===== src/rtl/sd_stream_gen_pkg.sv =====
// Shared types and constants for the srdy/drdy stream generator.
// Holds the FSM state encoding and the maximal-length Galois LFSR taps per data width.
package sd_stream_gen_pkg;

    typedef enum logic [1:0] {
        ST_IDLE = 2'd0,
        ST_SEND = 2'd1,
        ST_GAP  = 2'd2,
        ST_DONE = 2'd3
    } state_t;

    localparam logic [31:0] TAPS_8  = 32'h0000_00B8;
    localparam logic [31:0] TAPS_16 = 32'h0000_B400;
    localparam logic [31:0] TAPS_32 = 32'h8020_0003;

    function automatic logic [31:0] lfsr_taps(input int w);
        logic [31:0] t;
        case (w)
            32'sd8:  t = TAPS_8;
            32'sd16: t = TAPS_16;
            32'sd32: t = TAPS_32;
            default: t = TAPS_8;
        endcase
        return t;
    endfunction

endpackage


===== src/rtl/sd_lfsr_step.sv =====
// Combinational single step of a right-shifting Galois LFSR.
// Taps are chosen from the package for the configured width.
module sd_lfsr_step
    import sd_stream_gen_pkg::*;
#(
    parameter int width = 8
) (
    input  logic [width-1:0] cur,
    output logic [width-1:0] nxt
);

    localparam logic [31:0]      TAPS_ALL = lfsr_taps(width);
    localparam logic [width-1:0] TAPS_W   = TAPS_ALL[width-1:0];

    // shift right and fold the taps back in when a one drops out
    always_comb begin
        nxt = {1'b0, cur[width-1:1]};
        if (cur[0]) begin
            nxt = {1'b0, cur[width-1:1]} ^ TAPS_W;
        end else begin
            nxt = {1'b0, cur[width-1:1]};
        end
    end

endmodule


===== src/rtl/sd_stream_gen.sv =====
// srdy/drdy producer: emits a programmed number of words with an idle gap after each.
// Define SD_STREAM_GEN_LFSR_EN to produce LFSR data instead of incrementing data.
module sd_stream_gen
    import sd_stream_gen_pkg::*;
#(
    parameter int width  = 8,
    parameter int cnt_sz = 16
) (
    input  logic              clk,
    input  logic              reset,
    input  logic              start,
    input  logic [cnt_sz-1:0] count,
    input  logic [3:0]        gap,
    input  logic [width-1:0]  seed,
    output logic              p_srdy,
    input  logic              p_drdy,
    output logic [width-1:0]  p_data,
    output logic              busy,
    output logic              done,
    output logic [cnt_sz-1:0] sent
);

    localparam logic [cnt_sz-1:0] CNT_ZERO = {cnt_sz{1'b0}};
    localparam logic [cnt_sz-1:0] CNT_ONE  = {{(cnt_sz-1){1'b0}}, 1'b1};

    state_t            state_r;
    state_t            next_state_s;
    logic [cnt_sz-1:0] count_r;
    logic [cnt_sz-1:0] sent_r;
    logic [cnt_sz-1:0] sent_inc_s;
    logic [3:0]        gap_r;
    logic [3:0]        gap_cnt_r;
    logic [width-1:0]  data_r;
    logic [width-1:0]  data_next_s;
    logic [width-1:0]  seed_load_s;
    logic              xfer_s;
    logic              p_srdy_s;
    logic              busy_s;
    logic              done_s;
    logic              p_srdy_r;
    logic              busy_r;
    logic              done_r;

`ifdef SD_STREAM_GEN_LFSR_EN
    sd_lfsr_step #(.width(width)) u_lfsr_step (
        .cur (data_r),
        .nxt (data_next_s)
    );

    // a zero seed would lock the LFSR, so it is promoted to one
    always_comb begin
        if (seed == {width{1'b0}}) begin
            seed_load_s = {{(width-1){1'b0}}, 1'b1};
        end else begin
            seed_load_s = seed;
        end
    end
`else
    // incrementing data source, wraps modulo 2^width
    always_comb begin
        data_next_s = data_r + {{(width-1){1'b0}}, 1'b1};
        seed_load_s = seed;
    end
`endif

    assign xfer_s     = (state_r == ST_SEND) && p_drdy;
    assign sent_inc_s = sent_r + CNT_ONE;

    // state register
    always_ff @(posedge clk) begin
        if (reset) begin
            state_r <= ST_IDLE;
        end else begin
            state_r <= next_state_s;
        end
    end

    // next-state decode
    always_comb begin
        next_state_s = state_r;
        case (state_r)
            ST_IDLE: begin
                if (start) begin
                    next_state_s = (count == CNT_ZERO) ? ST_DONE : ST_SEND;
                end else begin
                    next_state_s = ST_IDLE;
                end
            end
            ST_SEND: begin
                if (!xfer_s) begin
                    next_state_s = ST_SEND;
                end else if (sent_inc_s == count_r) begin
                    next_state_s = ST_DONE;
                end else if (gap_r != 4'd0) begin
                    next_state_s = ST_GAP;
                end else begin
                    next_state_s = ST_SEND;
                end
            end
            ST_GAP: begin
                if (gap_cnt_r <= 4'd1) begin
                    next_state_s = ST_SEND;
                end else begin
                    next_state_s = ST_GAP;
                end
            end
            ST_DONE: next_state_s = ST_IDLE;
            default: next_state_s = ST_IDLE;
        endcase
    end

    // outputs decoded from the next state so they can be registered alongside it
    always_comb begin
        p_srdy_s = 1'b0;
        busy_s   = 1'b0;
        done_s   = 1'b0;
        case (next_state_s)
            ST_IDLE: begin
                p_srdy_s = 1'b0;
                busy_s   = 1'b0;
                done_s   = 1'b0;
            end
            ST_SEND: begin
                p_srdy_s = 1'b1;
                busy_s   = 1'b1;
                done_s   = 1'b0;
            end
            ST_GAP: begin
                p_srdy_s = 1'b0;
                busy_s   = 1'b1;
                done_s   = 1'b0;
            end
            ST_DONE: begin
                p_srdy_s = 1'b0;
                busy_s   = 1'b1;
                done_s   = 1'b1;
            end
            default: begin
                p_srdy_s = 1'b0;
                busy_s   = 1'b0;
                done_s   = 1'b0;
            end
        endcase
    end

    // registered control outputs
    always_ff @(posedge clk) begin
        if (reset) begin
            p_srdy_r <= 1'b0;
            busy_r   <= 1'b0;
            done_r   <= 1'b0;
        end else begin
            p_srdy_r <= p_srdy_s;
            busy_r   <= busy_s;
            done_r   <= done_s;
        end
    end

    // datapath: latched parameters, data word, transfer and gap counters
    always_ff @(posedge clk) begin
        if (reset) begin
            count_r   <= CNT_ZERO;
            sent_r    <= CNT_ZERO;
            gap_r     <= 4'd0;
            gap_cnt_r <= 4'd0;
            data_r    <= {width{1'b0}};
        end else begin
            case (state_r)
                ST_IDLE: begin
                    if (start) begin
                        sent_r <= CNT_ZERO;
                        if (count != CNT_ZERO) begin
                            count_r <= count;
                            gap_r   <= gap;
                            data_r  <= seed_load_s;
                        end
                    end
                end
                ST_SEND: begin
                    if (xfer_s) begin
                        sent_r    <= sent_inc_s;
                        data_r    <= data_next_s;
                        gap_cnt_r <= gap_r;
                    end
                end
                ST_GAP: begin
                    gap_cnt_r <= gap_cnt_r - 4'd1;
                end
                default: begin
                    gap_cnt_r <= gap_cnt_r;
                end
            endcase
        end
    end

    assign p_srdy = p_srdy_r;
    assign busy   = busy_r;
    assign done   = done_r;
    assign sent   = sent_r;
    assign p_data = data_r;

endmodule

===== config.mk =====
export PLATFORM = ihp-sg13g2
export DESIGN_NAME = sd_stream_gen
export DESIGN_NICKNAME = d
export VERILOG_FILES = /design/src/rtl/sd_stream_gen_pkg.sv /design/src/rtl/sd_lfsr_step.sv /design/src/rtl/sd_stream_gen.sv
export SDC_FILE = /design/constraint.sdc
export NUM_CORES = 1
export LEC_CHECK = 0
export ABC_AREA = 1
export BUFFER_PORTS_ARGS = -buffer_cell sg13g2_buf_2
export CAP_MARGIN = 20
export CORE_MARGIN = 22
export CORE_UTILIZATION = 57
export CTS_BUF_LIST = sg13g2_buf_4 sg13g2_buf_8
export CTS_CLUSTER_DIAMETER = 100
export DETAILED_ROUTE_END_ITERATION = 12
export PLACE_DENSITY_LB_ADDON = 0.05
export SLEW_MARGIN = 30
export SYNTH_ARGS = -nofsm -noshare
export SYNTH_HDL_FRONTEND = slang
export SYNTH_SLANG_ARGS = --single-unit

===== constraint.sdc =====
create_clock -name clk -period 2.09 [get_ports clk]
set_input_delay 0.418 -clock clk [delete_from_list [all_inputs] [get_ports clk]]
set_output_delay 0.418 -clock clk [all_outputs]
set_load 0.005 [all_outputs]

* Yosys cells after proc, flatten, opt, wreduce, memory -nomap -nowiden
Cells that the tools add are included.
Operators by class: reduce and logical (&&, ||, !) cells 15, order comparisons 1, mux-type cells 19, equal/unequal tests 10, add/subtract/negate cells 3
Operator list (number):
- $mux W16 | 2
- $pmux W16 S2 | 1
- $mux W8 | 3
- $add A16 B1 Y16 const B | 1
- $eq A16 B16 Y1 | 1
- $logic_not A16 Y1 | 1
- $pmux W8 S2 | 1
- $reduce_bool A16 Y1 | 1
- $mux W2 | 6
- $reduce_or A3 Y1 | 3
- $add A8 B1 Y8 const B | 1
- $eq A2 B2 Y1 const B | 4
- $pmux W2 S4 | 1
- $pmux W4 S2 | 1
- $ne A2 B2 Y1 const B | 3
- $pmux W1 S2 | 3
- $reduce_and A3 Y1 | 2
- $eq A2 B1 Y1 const B | 2
- $le A4 B1 Y1 const B | 1
- $logic_not A2 Y1 | 2
- $mux W4 | 1
- $reduce_and A4 Y1 | 1
- $reduce_bool A2 Y1 | 2
- $reduce_bool A4 Y1 | 1
- other kinds (3) | 3
Word-level totals: register bits 53, logic and storage cells 57, input bits 32, output and inout port bits 27

* Logic depth before layout (Yosys ltp)
Gate-level depths: netlist of the first run.
word-level depth 8, gate-level depth with buffers 22, gate-level depth less buffers 22

* Worst setup path before layout of the first run
OpenSTA, ideal clock, no wires.
kind register to register, start point register sent_r[0], in the netlist sent[0], end point register done_r, in the netlist done, required time 1969 ps, library setup time 121 ps, data arrival time 1780 ps, slack 189 ps, path buffers 0, stages on the path, launching flop included 15, clock period less this slack 1901 ps, cell sequence dfrbpq_1 nand3_1 nor3_2 nand4_1 nor3_2 nand3_1 nor3_2 xnor2_1 xnor2_1 nand3_1 nand3_1 nand2_1 nand2_1 nand2_2 nor2b_1
On the way: cells in the longest elaborated chain, start to end 8
RTL lines:
- start: declaration | line sd_stream_gen.sv:29 | logic [cnt_sz-1:0] sent_r;
- start signal: assignment | line sd_stream_gen.sv:181 | sent_r <= sent_inc_s;
- $add A16 B1 Y16 * | line sd_stream_gen.sv:67 | assign sent_inc_s = sent_r + CNT_ONE;
- $eq A16 B16 Y1 * | line sd_stream_gen.sv:92 | end else if (sent_inc_s == count_r) begin
- $mux W2 * | line sd_stream_gen.sv:92
- $mux W2 * | line sd_stream_gen.sv:90 | if (!xfer_s) begin
- $pmux W2 S4 * | line sd_stream_gen.sv:81 | case (state_r)
- $eq A2 B2 Y1, or another cell as far along | line sd_stream_gen.sv:117 | case (next_state_s)
- $reduce_or A3 Y1 (no source line)
- $pmux W1 S2 * | line sd_stream_gen.sv:117
- end signal: assignment | line sd_stream_gen.sv:155 | done_r <= done_s;
- end: declaration | line sd_stream_gen.sv:42 | logic done_r;
Every way passes the cells marked *; elsewhere a longest branch is shown, timed or not. A chain may end at the register's enable or synchronous reset.

* Worst setup path in the final report of the first run
start point register sent_r[0], in the netlist sent[0], end point register p_srdy_r, in the netlist p_srdy
On the way: cells in the longest elaborated chain, start to end 8
RTL lines:
- $add A16 B1 Y16 * | line sd_stream_gen.sv:67
- $eq A16 B16 Y1 * | line sd_stream_gen.sv:92
- $mux W2 * | line sd_stream_gen.sv:92
- $mux W2 * | line sd_stream_gen.sv:90
- $pmux W2 S4 * | line sd_stream_gen.sv:81
- $eq A2 B2 Y1 / $logic_not A2 Y1 (equally long branches) | line sd_stream_gen.sv:117
- $reduce_or A3 Y1 (no source line)
- $pmux W1 S2 * | line sd_stream_gen.sv:117
- end signal: assignment | line sd_stream_gen.sv:153 | p_srdy_r <= p_srdy_s;
- end: declaration | line sd_stream_gen.sv:40 | logic p_srdy_r;
Marked as above.

==> flow_metrics.env, run 1 <==
export IMPL_drc=0
export IMPL_yosys_area_share_xor_xnor_pct=3.55
export IMPL_synth_top_cells_by_count="67 x inv_1, 67 x nand2_1, 53 x dfrbpq_1"
export IMPL_crit_type="flop to flop"
export IMPL_start_util_pct=58.3
export IMPL_worstMarginPinSlew_ns=0.255
export IMPL_p_comb_share_pct=11.3
export IMPL_drive_gt1_share_pct=17.6
export IMPL_outcome="finished clean"
export IMPL_slowest_stage="dfrbpq_2"
export IMPL_final_cell_area_um2=6550
export IMPL_synth_top_area_share_pct=48.9
export IMPL_cp_max_fo=7
export IMPL_min_period_over_period_pct=95.2
export IMPL_htreeDepth=3
export IMPL_final_hold_viol_count=0
export IMPL_p_int_w=0.00171
export IMPL_grt_max_degree=9
export IMPL_grt_antenna_before_repair=0
export IMPL_n_tap_cell=0
export IMPL_drv_fanout=0
export IMPL_hold_path_class="flop to flop"
export IMPL_dp_hpwl_um=8150
export IMPL_final_net_count=555
export IMPL_place_area_um2=6290
export IMPL_r2r_slack_ns=0.1
export IMPL_via_count=2689
export IMPL_place_gp_congestion=0.511
export IMPL_drt_metal2_wl_um=5960
export IMPL_netlist_cell_type_count=24
export IMPL_die_x_um=141
export IMPL_p_clk_share_pct=17.9
export IMPL_crit_chain="nand3_1, nor3_2, nand4_1, nor3_2, buf_2, nand4_1, buf_2, nand2_2, nand2_2, nand2_2, nand3_1, nor2b_1, nand3_1, nand3_1, nand2_1, nand2_1, nand2_2, nor2b_1"
export IMPL_end_kind="flop"
export IMPL_grt_pass1_vias=2654
export IMPL_clock_fmax_mhz=502
export IMPL_power_w=0.00209
export IMPL_path_clk_slew_ns=0.05
export IMPL_cts_buffer_depth=2
export IMPL_p_leak_nw=191
export IMPL_seq_area_frac_synth_pct=48.9
export IMPL_wl_per_cell_um=19.1
export IMPL_fin_skew_ns=0.00991
export IMPL_ir_drop_v=0.00416
export IMPL_viasPerCell=5.13
export IMPL_dieHeight_um=141
export IMPL_cellPowerDensity_nw_per_um2=319
export IMPL_final_util_pct=71.9
export IMPL_muxShareOfSynthArea_pct=0
export IMPL_crit_path_max_incr_delay_ns=0.22
export IMPL_worst_ep_required_time_ns=2.19
export IMPL_ios=59
export IMPL_critPathBufInv=2
export IMPL_final_setup_viol_count=0
export IMPL_syn_cell_area_um2=5310
export IMPL_die_area_um2=19800
export IMPL_synthTopCellsByArea="dfrbpq_1 49%, nand2_1 9.2%, inv_1 6.9%"
export IMPL_synth_compound_area_share_pct=15.9
export IMPL_switching_share_pct=18.1
export IMPL_worstPathArrival_ns=2.09
export IMPL_tritoncts="done"
export IMPL_holdBufCountCts=0
export IMPL_setup_tns_ns=0
export IMPL_p_seq_share_pct=70.8
export IMPL_rsz0062_at_grt="true"
export IMPL_cts_sinks=53
export IMPL_ys_ff_latch=53
export IMPL_route_metal3_wl_um=3850
export IMPL_firstDrtPassIters=4
export IMPL_core_area_um2=9120
export IMPL_dr_wl_metal4_um=181
export IMPL_power_switching_w=0.000379
export IMPL_synth_main_ff_cell="dfrbpq_1"
export IMPL_grt_overflow=0
export IMPL_row_count=25
export IMPL_yosysTopAreaCell="dfrbpq_1"
export IMPL_synth_comb_area_leader="simple AND/OR/NAND/NOR gates"
export IMPL_drtIter0Drc=197
export IMPL_num_antenna_cells=0
export IMPL_maxCapViolations=0
export IMPL_startpoint_type="flop"
export IMPL_syn_avg_cell_area_um2=13.8
export IMPL_drv_slew=0
export IMPL_portBuffers=58
export IMPL_synthesis_instances=384
export IMPL_root_buffer="buf_4"
export IMPL_routed_wl_um=9990
export IMPL_grt_pass1_wl_um=15700
export IMPL_yosys_area_share_simple_pct=22.8
export IMPL_max_slew_margin_pct=89.8
export IMPL_whs_ns=0.303
export IMPL_numCtsBuffers=9
export IMPL_grt_usage_pct=6.90
export IMPL_period_needed_ns=1.99
export IMPL_area_delta_synth_final_pct=23.3
export IMPL_worstSkewPairLatency_ns=0.23
export IMPL_antenna_left=0
export IMPL_path_delay_family="simple AND/OR/NAND/NOR gates"
export IMPL_ys_warn_count=1
## path summary, 6_finish.rpt
check,start,end,depth (start not counted)
max,sent[0]$_SDFFE_PP0P_,p_srdy$_SDFF_PP0_,18
min,count_r[10]$_SDFFE_PP0P_,count_r[10]$_SDFFE_PP0P_,2
max reg2reg,sent[0]$_SDFFE_PP0P_,p_srdy$_SDFF_PP0_,18
min reg2reg,count_r[10]$_SDFFE_PP0P_,count_r[10]$_SDFFE_PP0P_,2
## through the flow
stage | worst slack, ns | cells
floorplan | 0.189 | 436
global placement | 0.171 | 504
detailed placement | 0.0944 | 504
CTS | 0.0626 | 516
global route | -0.112 | 524
finish | 0.0996 | 524
## per-layer routing
metal / track usage [%] / vias up / share of wire [%]
Metal2: 19.1 / 1140 / 60
Metal5: 0 / - / 0
Metal3: 9.74 / 45 / 39
Metal1: - / 1504 / -
Metal4: 0 / 0 / 1.8
## cell families (layout without fill, tap and decap cells)
| logic type | count (synthesis) | after routing |
|---|---|---|
| AO/OA/AOI/OAI | 87 | 87 |
| XOR/XNOR | 13 | 13 |
| buffers and inverters | 81 | 169 |
| AND/OR/NAND/NOR | 149 | 149 |
| flip-flops | 53 | 53 |
| other | 1 | 53 |
## registers in the layout, summed over array words and instances (netlist names)
name	count
p_srdy	1
done	1
sent	16
state_r	2
count_r	16
busy	1
gap_cnt_r	4
p_data	8
gap_r	4
## timing repair
item	4_1_cts	5_1_grt
gates resized for setup	0	18
setup endpoints to repair	0	5
setup buffers	0	9
## power groups by stage
stage	clock network, W	registers [W]	logic [W]
floorplan	0	0.00149	0.000147
global placement	0	0.00150	0.000225
detailed placement	0	0.00150	0.000232
CTS	0.000384	0.00148	0.000232
global route	0.000415	0.00148	0.000268
finish	0.000373	0.00148	0.000236
## cell type report
type | count | area, um2
sequential | 53 | 2600
fill | 441 | 2560
multi-input combinational | 249 | 2290
timing repair buffer | 89 | 757
tie | 53 | 385
inverter | 68 | 372
clock buffer | 9 | 131
clock inverter | 3 | 16.3
## placed cells by master, fill, tap and decap left out, drive strengths merged
cell and instances:
nand3 16, xor2 2, xnor2 11, nand2b 6, nor4 5, nor2 37
inv 71, nor2b 7, a21oi 32, nand4 4, nand2 68, tiehi 53
a221oi 4, nor3 5, o21ai 33, a21o 1, buf 98, dfrbpq 53
a22oi 17, nand3b 1
## tightest hold or removal path, stage by stage (launching register included)
cell      delay (ns)
dfrbpq_1        0.19
inv_1           0.03
a21oi_1         0.05
Note: power is estimated with default switching activity, not from simulation.
==> inputs of run 2 (changes only) <==
==> constraint.sdc (replaced) <==
create_clock -name clk -period 2.1 [get_ports clk]
set_input_delay 0.42 -clock clk [delete_from_list [all_inputs] [get_ports clk]]
set_output_delay 0.42 -clock clk [all_outputs]
set_load 0.005 [all_outputs]
==> flow_metrics.env, run 2 (synthesis results as in run 1) <==
export IMPL_viasPerCell=5.10
export IMPL_holdBufCountCts=0
export IMPL_final_net_count=557
export IMPL_ff2ff_path_depth=17
export IMPL_die_x_um=141
export IMPL_drive_gt1_share_pct=15.8
export IMPL_path_clk_slew_ns=0.05
export IMPL_drt_metal2_wl_um=5940
export IMPL_die_area_um2=19800
export IMPL_grt_antenna_before_repair=0
export IMPL_via_count=2681
export IMPL_wl_per_cell_um=18.9
export IMPL_start_util_pct=58.3
export IMPL_power_switching_w=0.000380
export IMPL_period_needed_ns=1.97
export IMPL_dieHeight_um=141
export IMPL_hold_depth=2
export IMPL_dp_hpwl_um=8100
export IMPL_ir_drop_v=0.00386
export IMPL_portBuffers=58
export IMPL_cellPowerDensity_nw_per_um2=318
export IMPL_crit_chain="nand3_1, nor3_2, nand4_1, nor3_2, buf_2, nand4_1, nand2_1, nand2_1, nand2_1, nand3_1, nor2b_1, nand3_1, nand3_1, nand2_1, nand2_1, nand2_2, nor2b_1"
export IMPL_final_setup_viol_count=0
export IMPL_cp_max_fo=5
export IMPL_end_kind="flop"
export IMPL_worstPathArrival_ns=2.08
export IMPL_p_leak_nw=189
export IMPL_worstSkewPairLatency_ns=0.23
export IMPL_final_hold_viol_count=0
export IMPL_crit_type="flop to flop"
export IMPL_area_delta_synth_final_pct=23.0
export IMPL_min_delay_start="count_r[10]$_SDFFE_PP0P_"
export IMPL_num_antenna_cells=0
export IMPL_grt_pass1_vias=2643
export IMPL_antenna_left=0
export IMPL_cts_sinks=53
export IMPL_final_seq_area_um2=2600
export IMPL_worst_ep_required_time_ns=2.21
export IMPL_ios=59
export IMPL_min_period_over_period_pct=93.9
export IMPL_p_seq_share_pct=70.7
export IMPL_worstMarginPinSlew_ns=0.247
export IMPL_n_tap_cell=0
export IMPL_tritoncts="done"
export IMPL_route_metal3_wl_um=3810
export IMPL_drv_fanout=0
export IMPL_cts_buffer_depth=2
export IMPL_layout_commonest_cell="inv_1"
export IMPL_grt_max_degree=9
export IMPL_grt_usage_pct=6.90
export IMPL_dr_wl_metal4_um=193
export IMPL_reg2reg_from="sent[1]$_SDFFE_PP0P_"
export IMPL_drtIter0Drc=134
export IMPL_min_to="count_r[10]$_SDFFE_PP0P_"
export IMPL_critPathBufInv=1
export IMPL_row_count=25
export IMPL_final_util_pct=71.7
export IMPL_crit_reg2reg_capture="p_srdy$_SDFF_PP0_"
export IMPL_fin_skew_ns=0.00943
export IMPL_routed_wl_um=9940
export IMPL_drv_slew=0
export IMPL_path_delay_family="simple AND/OR/NAND/NOR gates"
export IMPL_outcome="finished clean"
export IMPL_crit_path_max_incr_delay_ns=0.22
export IMPL_hold_path_class="flop to flop"
export IMPL_mostFrequentLayoutCells="70 x inv_1, 63 x nand2_1, 60 x buf_2"
export IMPL_htreeDepth=3
export IMPL_nFillCells=453
export IMPL_p_int_w=0.00170
export IMPL_rsz0062_at_grt="true"
export IMPL_max_slew_margin_pct=90.1
export IMPL_firstDrtPassIters=4
export IMPL_r2r_slack_ns=0.13
export IMPL_startpoint_type="flop"
export IMPL_multi_input_area_um2=2260
export IMPL_grt_pass1_wl_um=15600
export IMPL_place_gp_congestion=0.511
export IMPL_root_buffer="buf_4"
export IMPL_grt_overflow=0
export IMPL_p_comb_share_pct=11.3
export IMPL_worst_path_most_repeated_cell="nand2_1"
export IMPL_numCtsBuffers=9
export IMPL_slowest_stage="dfrbpq_2"
export IMPL_clock_fmax_mhz=507
export IMPL_drc=0
export IMPL_setup_tns_ns=0
export IMPL_switching_share_pct=18.2
export IMPL_maxCapViolations=0
export IMPL_core_area_um2=9120
export IMPL_p_clk_share_pct=18.0
## run 2: cell count changes in the layout (fill, tap and decap cells not counted), sizes merged
| cell | delta |
|---|---|
| buf | +2 |
## run 2: layout make-up
class                   count  area share, %
flip-flops and latches     53           39.8
multi-input cells         249           34.6
repair buffers             91           11.8
tie cells                  53           5.89
inverters                  68           5.69
clock buffers               9           2.00
clock inverters             3          0.250
## run 2: worst reg2reg max path, stage by stage (launching register included)
cell and delay (ns):
dfrbpq_2 0.22, nand3_1 0.12, nor3_2 0.12, nand4_1 0.20, nor3_2 0.12, buf_2 0.12
nand4_1 0.17, nand2_1 0.10, nand2_1 0.07, nand2_1 0.04, nand3_1 0.07, nor2b_1 0.07
nand3_1 0.14, nand3_1 0.07, nand2_1 0.05, nand2_1 0.05, nand2_2 0.07, nor2b_1 0.07
## run 2: layer usage
metal / vias up / GRT usage, % / share of wire (%)
Metal2: 1123 / 19.1 / 60
Metal3: 44 / 9.72 / 38
Metal1: 1514 / - / -
Metal5: - / 0 / 0
Metal4: 0 / 0 / 1.9
## run 2: worst max-delay path by stage
stage / startpoint / endpoint / slack (ns) / cells after the start
after global routing: sent[1]$_SDFFE_PP0P_ / p_srdy$_SDFF_PP0_ / -0.06 / 20
after global placement: sent[0]$_SDFFE_PP0P_ / done$_SDFF_PP0_ / 0.18 / 14
after detailed placement: sent[0]$_SDFFE_PP0P_ / p_srdy$_SDFF_PP0_ / 0.11 / 16
final: sent[1]$_SDFFE_PP0P_ / p_srdy$_SDFF_PP0_ / 0.13 / 17
after CTS: sent[0]$_SDFFE_PP0P_ / p_srdy$_SDFF_PP0_ / 0.08 / 16
after floorplan: sent[0]$_SDFFE_PP0P_ / done$_SDFF_PP0_ / 0.20 / 14
## run 2: what timing repair did
item,4_1_cts,5_1_grt
resized for setup,0,9
endpoints found under the setup margin,0,5
setup buffers,0,10
## run 2: power groups by stage
stage	Clock (W)	Sequential (W)	Combinational [W]
floorplan	0	0.00149	0.000147
global placement	0	0.00149	0.000224
detailed placement	0	0.00149	0.000230
CTS	0.000383	0.00147	0.000231
global route	0.000414	0.00147	0.000267
finish	0.000374	0.00147	0.000235
## run 2: per-stage QoR
step	power (W)	setup slack, ns	std cells	instance area (um2)	hold slack (ns)
detailed placement	0.00172	0.111	504	6290	0.291
global route	0.00216	-0.0630	526	6540	0.318
global placement	0.00171	0.181	504	6290	0.289
finish	0.00208	0.128	526	6540	0.305
floorplan	0.00163	0.199	436	5690	0.275
CTS	0.00209	0.0807	516	6440	0.307
==> inputs of run 3 (changes only) <==
--- a/config.mk
+++ b/config.mk
@@ -13,6 +13,7 @@
 export CTS_BUF_LIST = sg13g2_buf_4 sg13g2_buf_8
 export CTS_CLUSTER_DIAMETER = 100
 export DETAILED_ROUTE_END_ITERATION = 12
+export GPL_TIMING_DRIVEN = 0
 export PLACE_DENSITY_LB_ADDON = 0.05
 export SLEW_MARGIN = 30
 export SYNTH_ARGS = -nofsm -noshare
==> flow_metrics.env, run 3 (synthesis results as in run 1) <==
export IMPL_outcome="finished clean"
export IMPL_drv_fanout=0
export IMPL_root_buffer="buf_4"
export IMPL_worst_ep_required_time_ns=2.21
export IMPL_portBuffers=57
export IMPL_placedCellCount=507
export IMPL_die_x_um=141
export IMPL_grt_pass1_vias=2729
export IMPL_rsz0062_at_grt="true"
export IMPL_grt_antenna_before_repair=0
export IMPL_tritoncts="done"
export IMPL_route_metal3_wl_um=4330
export IMPL_clock_fmax_mhz=492
export IMPL_antenna_left=0
export IMPL_mostFrequentLayoutCells="70 x inv_1, 60 x buf_2, 57 x nand2_1"
export IMPL_place_gp_congestion=0.508
export IMPL_final_hold_viol_count=0
export IMPL_grt_usage_pct=7.74
export IMPL_dr_wl_metal4_um=544
export IMPL_area_delta_synth_final_pct=24.8
export IMPL_drt_metal2_wl_um=6340
export IMPL_core_area_um2=9120
export IMPL_hold_path_class="flop to flop"
export IMPL_firstDrtPassIters=4
export IMPL_multi_input_area_um2=2280
export IMPL_instances_no_fill=536
export IMPL_fin_skew_ns=0.00806
export IMPL_routed_wl_um=11200
export IMPL_worstPathArrival_ns=2.14
export IMPL_ff2ff_path_depth=18
export IMPL_cellPowerDensity_nw_per_um2=316
export IMPL_grt_overflow=0
export IMPL_period_needed_ns=2.03
export IMPL_drive_gt1_share_pct=16.6
export IMPL_final_seq_area_um2=2600
export IMPL_final_cell_area_um2=6630
export IMPL_dieHeight_um=141
export IMPL_end_kind="flop"
export IMPL_worstMarginPinSlew_ns=0.330
export IMPL_final_setup_viol_count=0
export IMPL_cp_max_fo=4
export IMPL_via_count=2841
export IMPL_wl_per_cell_um=20.9
export IMPL_ir_drop_v=0.00568
export IMPL_die_area_um2=19800
export IMPL_maxCapViolations=0
export IMPL_final_net_count=567
export IMPL_grt_pass1_wl_um=17200
export IMPL_dp_hpwl_um=8960
export IMPL_nFillCells=457
export IMPL_numCtsBuffers=9
export IMPL_path_clk_slew_ns=0.05
export IMPL_htreeDepth=3
export IMPL_highest_layer="Metal4"
export IMPL_start_util_pct=58.3
export IMPL_final_util_pct=72.7
export IMPL_hold_depth=2
export IMPL_cts_buffer_depth=2
export IMPL_r2r_slack_ns=0.07
export IMPL_row_count=25
export IMPL_drv_slew=0
export IMPL_cts_sinks=53
export IMPL_min_period_over_period_pct=96.9
export IMPL_whs_ns=0.302
export IMPL_startpoint_type="flop"
export IMPL_viasPerCell=5.30
export IMPL_worstSkewPairLatency_ns=0.23
export IMPL_n_tap_cell=0
export IMPL_place_area_um2=6310
export IMPL_ios=59
export IMPL_max_slew_margin_pct=86.8
export IMPL_p_leak_nw=184
export IMPL_layout_commonest_cell="inv_1"
export IMPL_grt_max_degree=9
export IMPL_drtIter0Drc=175
export IMPL_drc=0
export IMPL_crit_type="flop to flop"
export IMPL_setup_tns_ns=0
export IMPL_num_antenna_cells=0
-- run 3: metrics by stage --
stage	power [W]	setup slack, ns
floorplan	0.00163	0.199
global placement	0.00171	-0.191
detailed placement	0.00173	-0.249
CTS	0.00211	0.0131
global route	0.00218	-0.117
finish	0.00210	0.0660
-- run 3: worst max-delay path: stages, from the launching register on --
cell      delay [ns]
dfrbpq_2        0.21
nand3_1         0.13
nor3_2          0.14
nand4_1         0.11
buf_2           0.11
nor3_2          0.08
nand3_1         0.17
buf_1           0.11
nor2_1          0.05
nand2_1         0.07
nand2_2         0.05
xnor2_1         0.08
nor2b_1         0.11
nand3_1         0.16
nand3_1         0.08
nand2_1         0.05
nand2_1         0.05
nand2_2         0.07
nor2b_1         0.06
-- run 3: layout make-up --
type | count | area share (%)
multi-input cells | 249 | 34.4
repair buffers | 88 | 11.3
plain buffers | 13 | 1.42
inverters | 68 | 5.61
tie cells | 53 | 5.80
clock buffers | 9 | 1.97
flip-flops and latches | 53 | 39.2
clock inverters | 3 | 0.246
-- run 3: metal layers --
layer	GRT usage, %	vias to the layer above
Metal2	21.6	1229
Metal3	10.6	73
Metal4	0.119	0
Metal1	-	1539
Metal5	0	-
-- run 3: worst paths after layout --
check / from / end
setup / recovery: sent[1]$_SDFFE_PP0P_ / done$_SDFF_PP0_
hold / removal: count_r[8]$_SDFFE_PP0P_ / count_r[8]$_SDFFE_PP0P_
setup reg to reg: sent[1]$_SDFFE_PP0P_ / done$_SDFF_PP0_
hold reg to reg: count_r[8]$_SDFFE_PP0P_ / count_r[8]$_SDFFE_PP0P_
-- run 3: where the power goes --
| group | switching [W] | internal (W) |
|---|---|---|
| clock | 0.000216 | 0.000163 |
| sequential | 0.0000242 | 0.00145 |
| combinational | 0.000155 | 0.0000939 |
| total | 0.000395 | 0.00170 |
-- run 3: timing repair --
item	CTS	global route
cloned	0	0
endpoints found under the setup margin	5	5
setup buffers	9	10
hold buffers	0	0
pin swaps	7	8
resized for setup	2	13
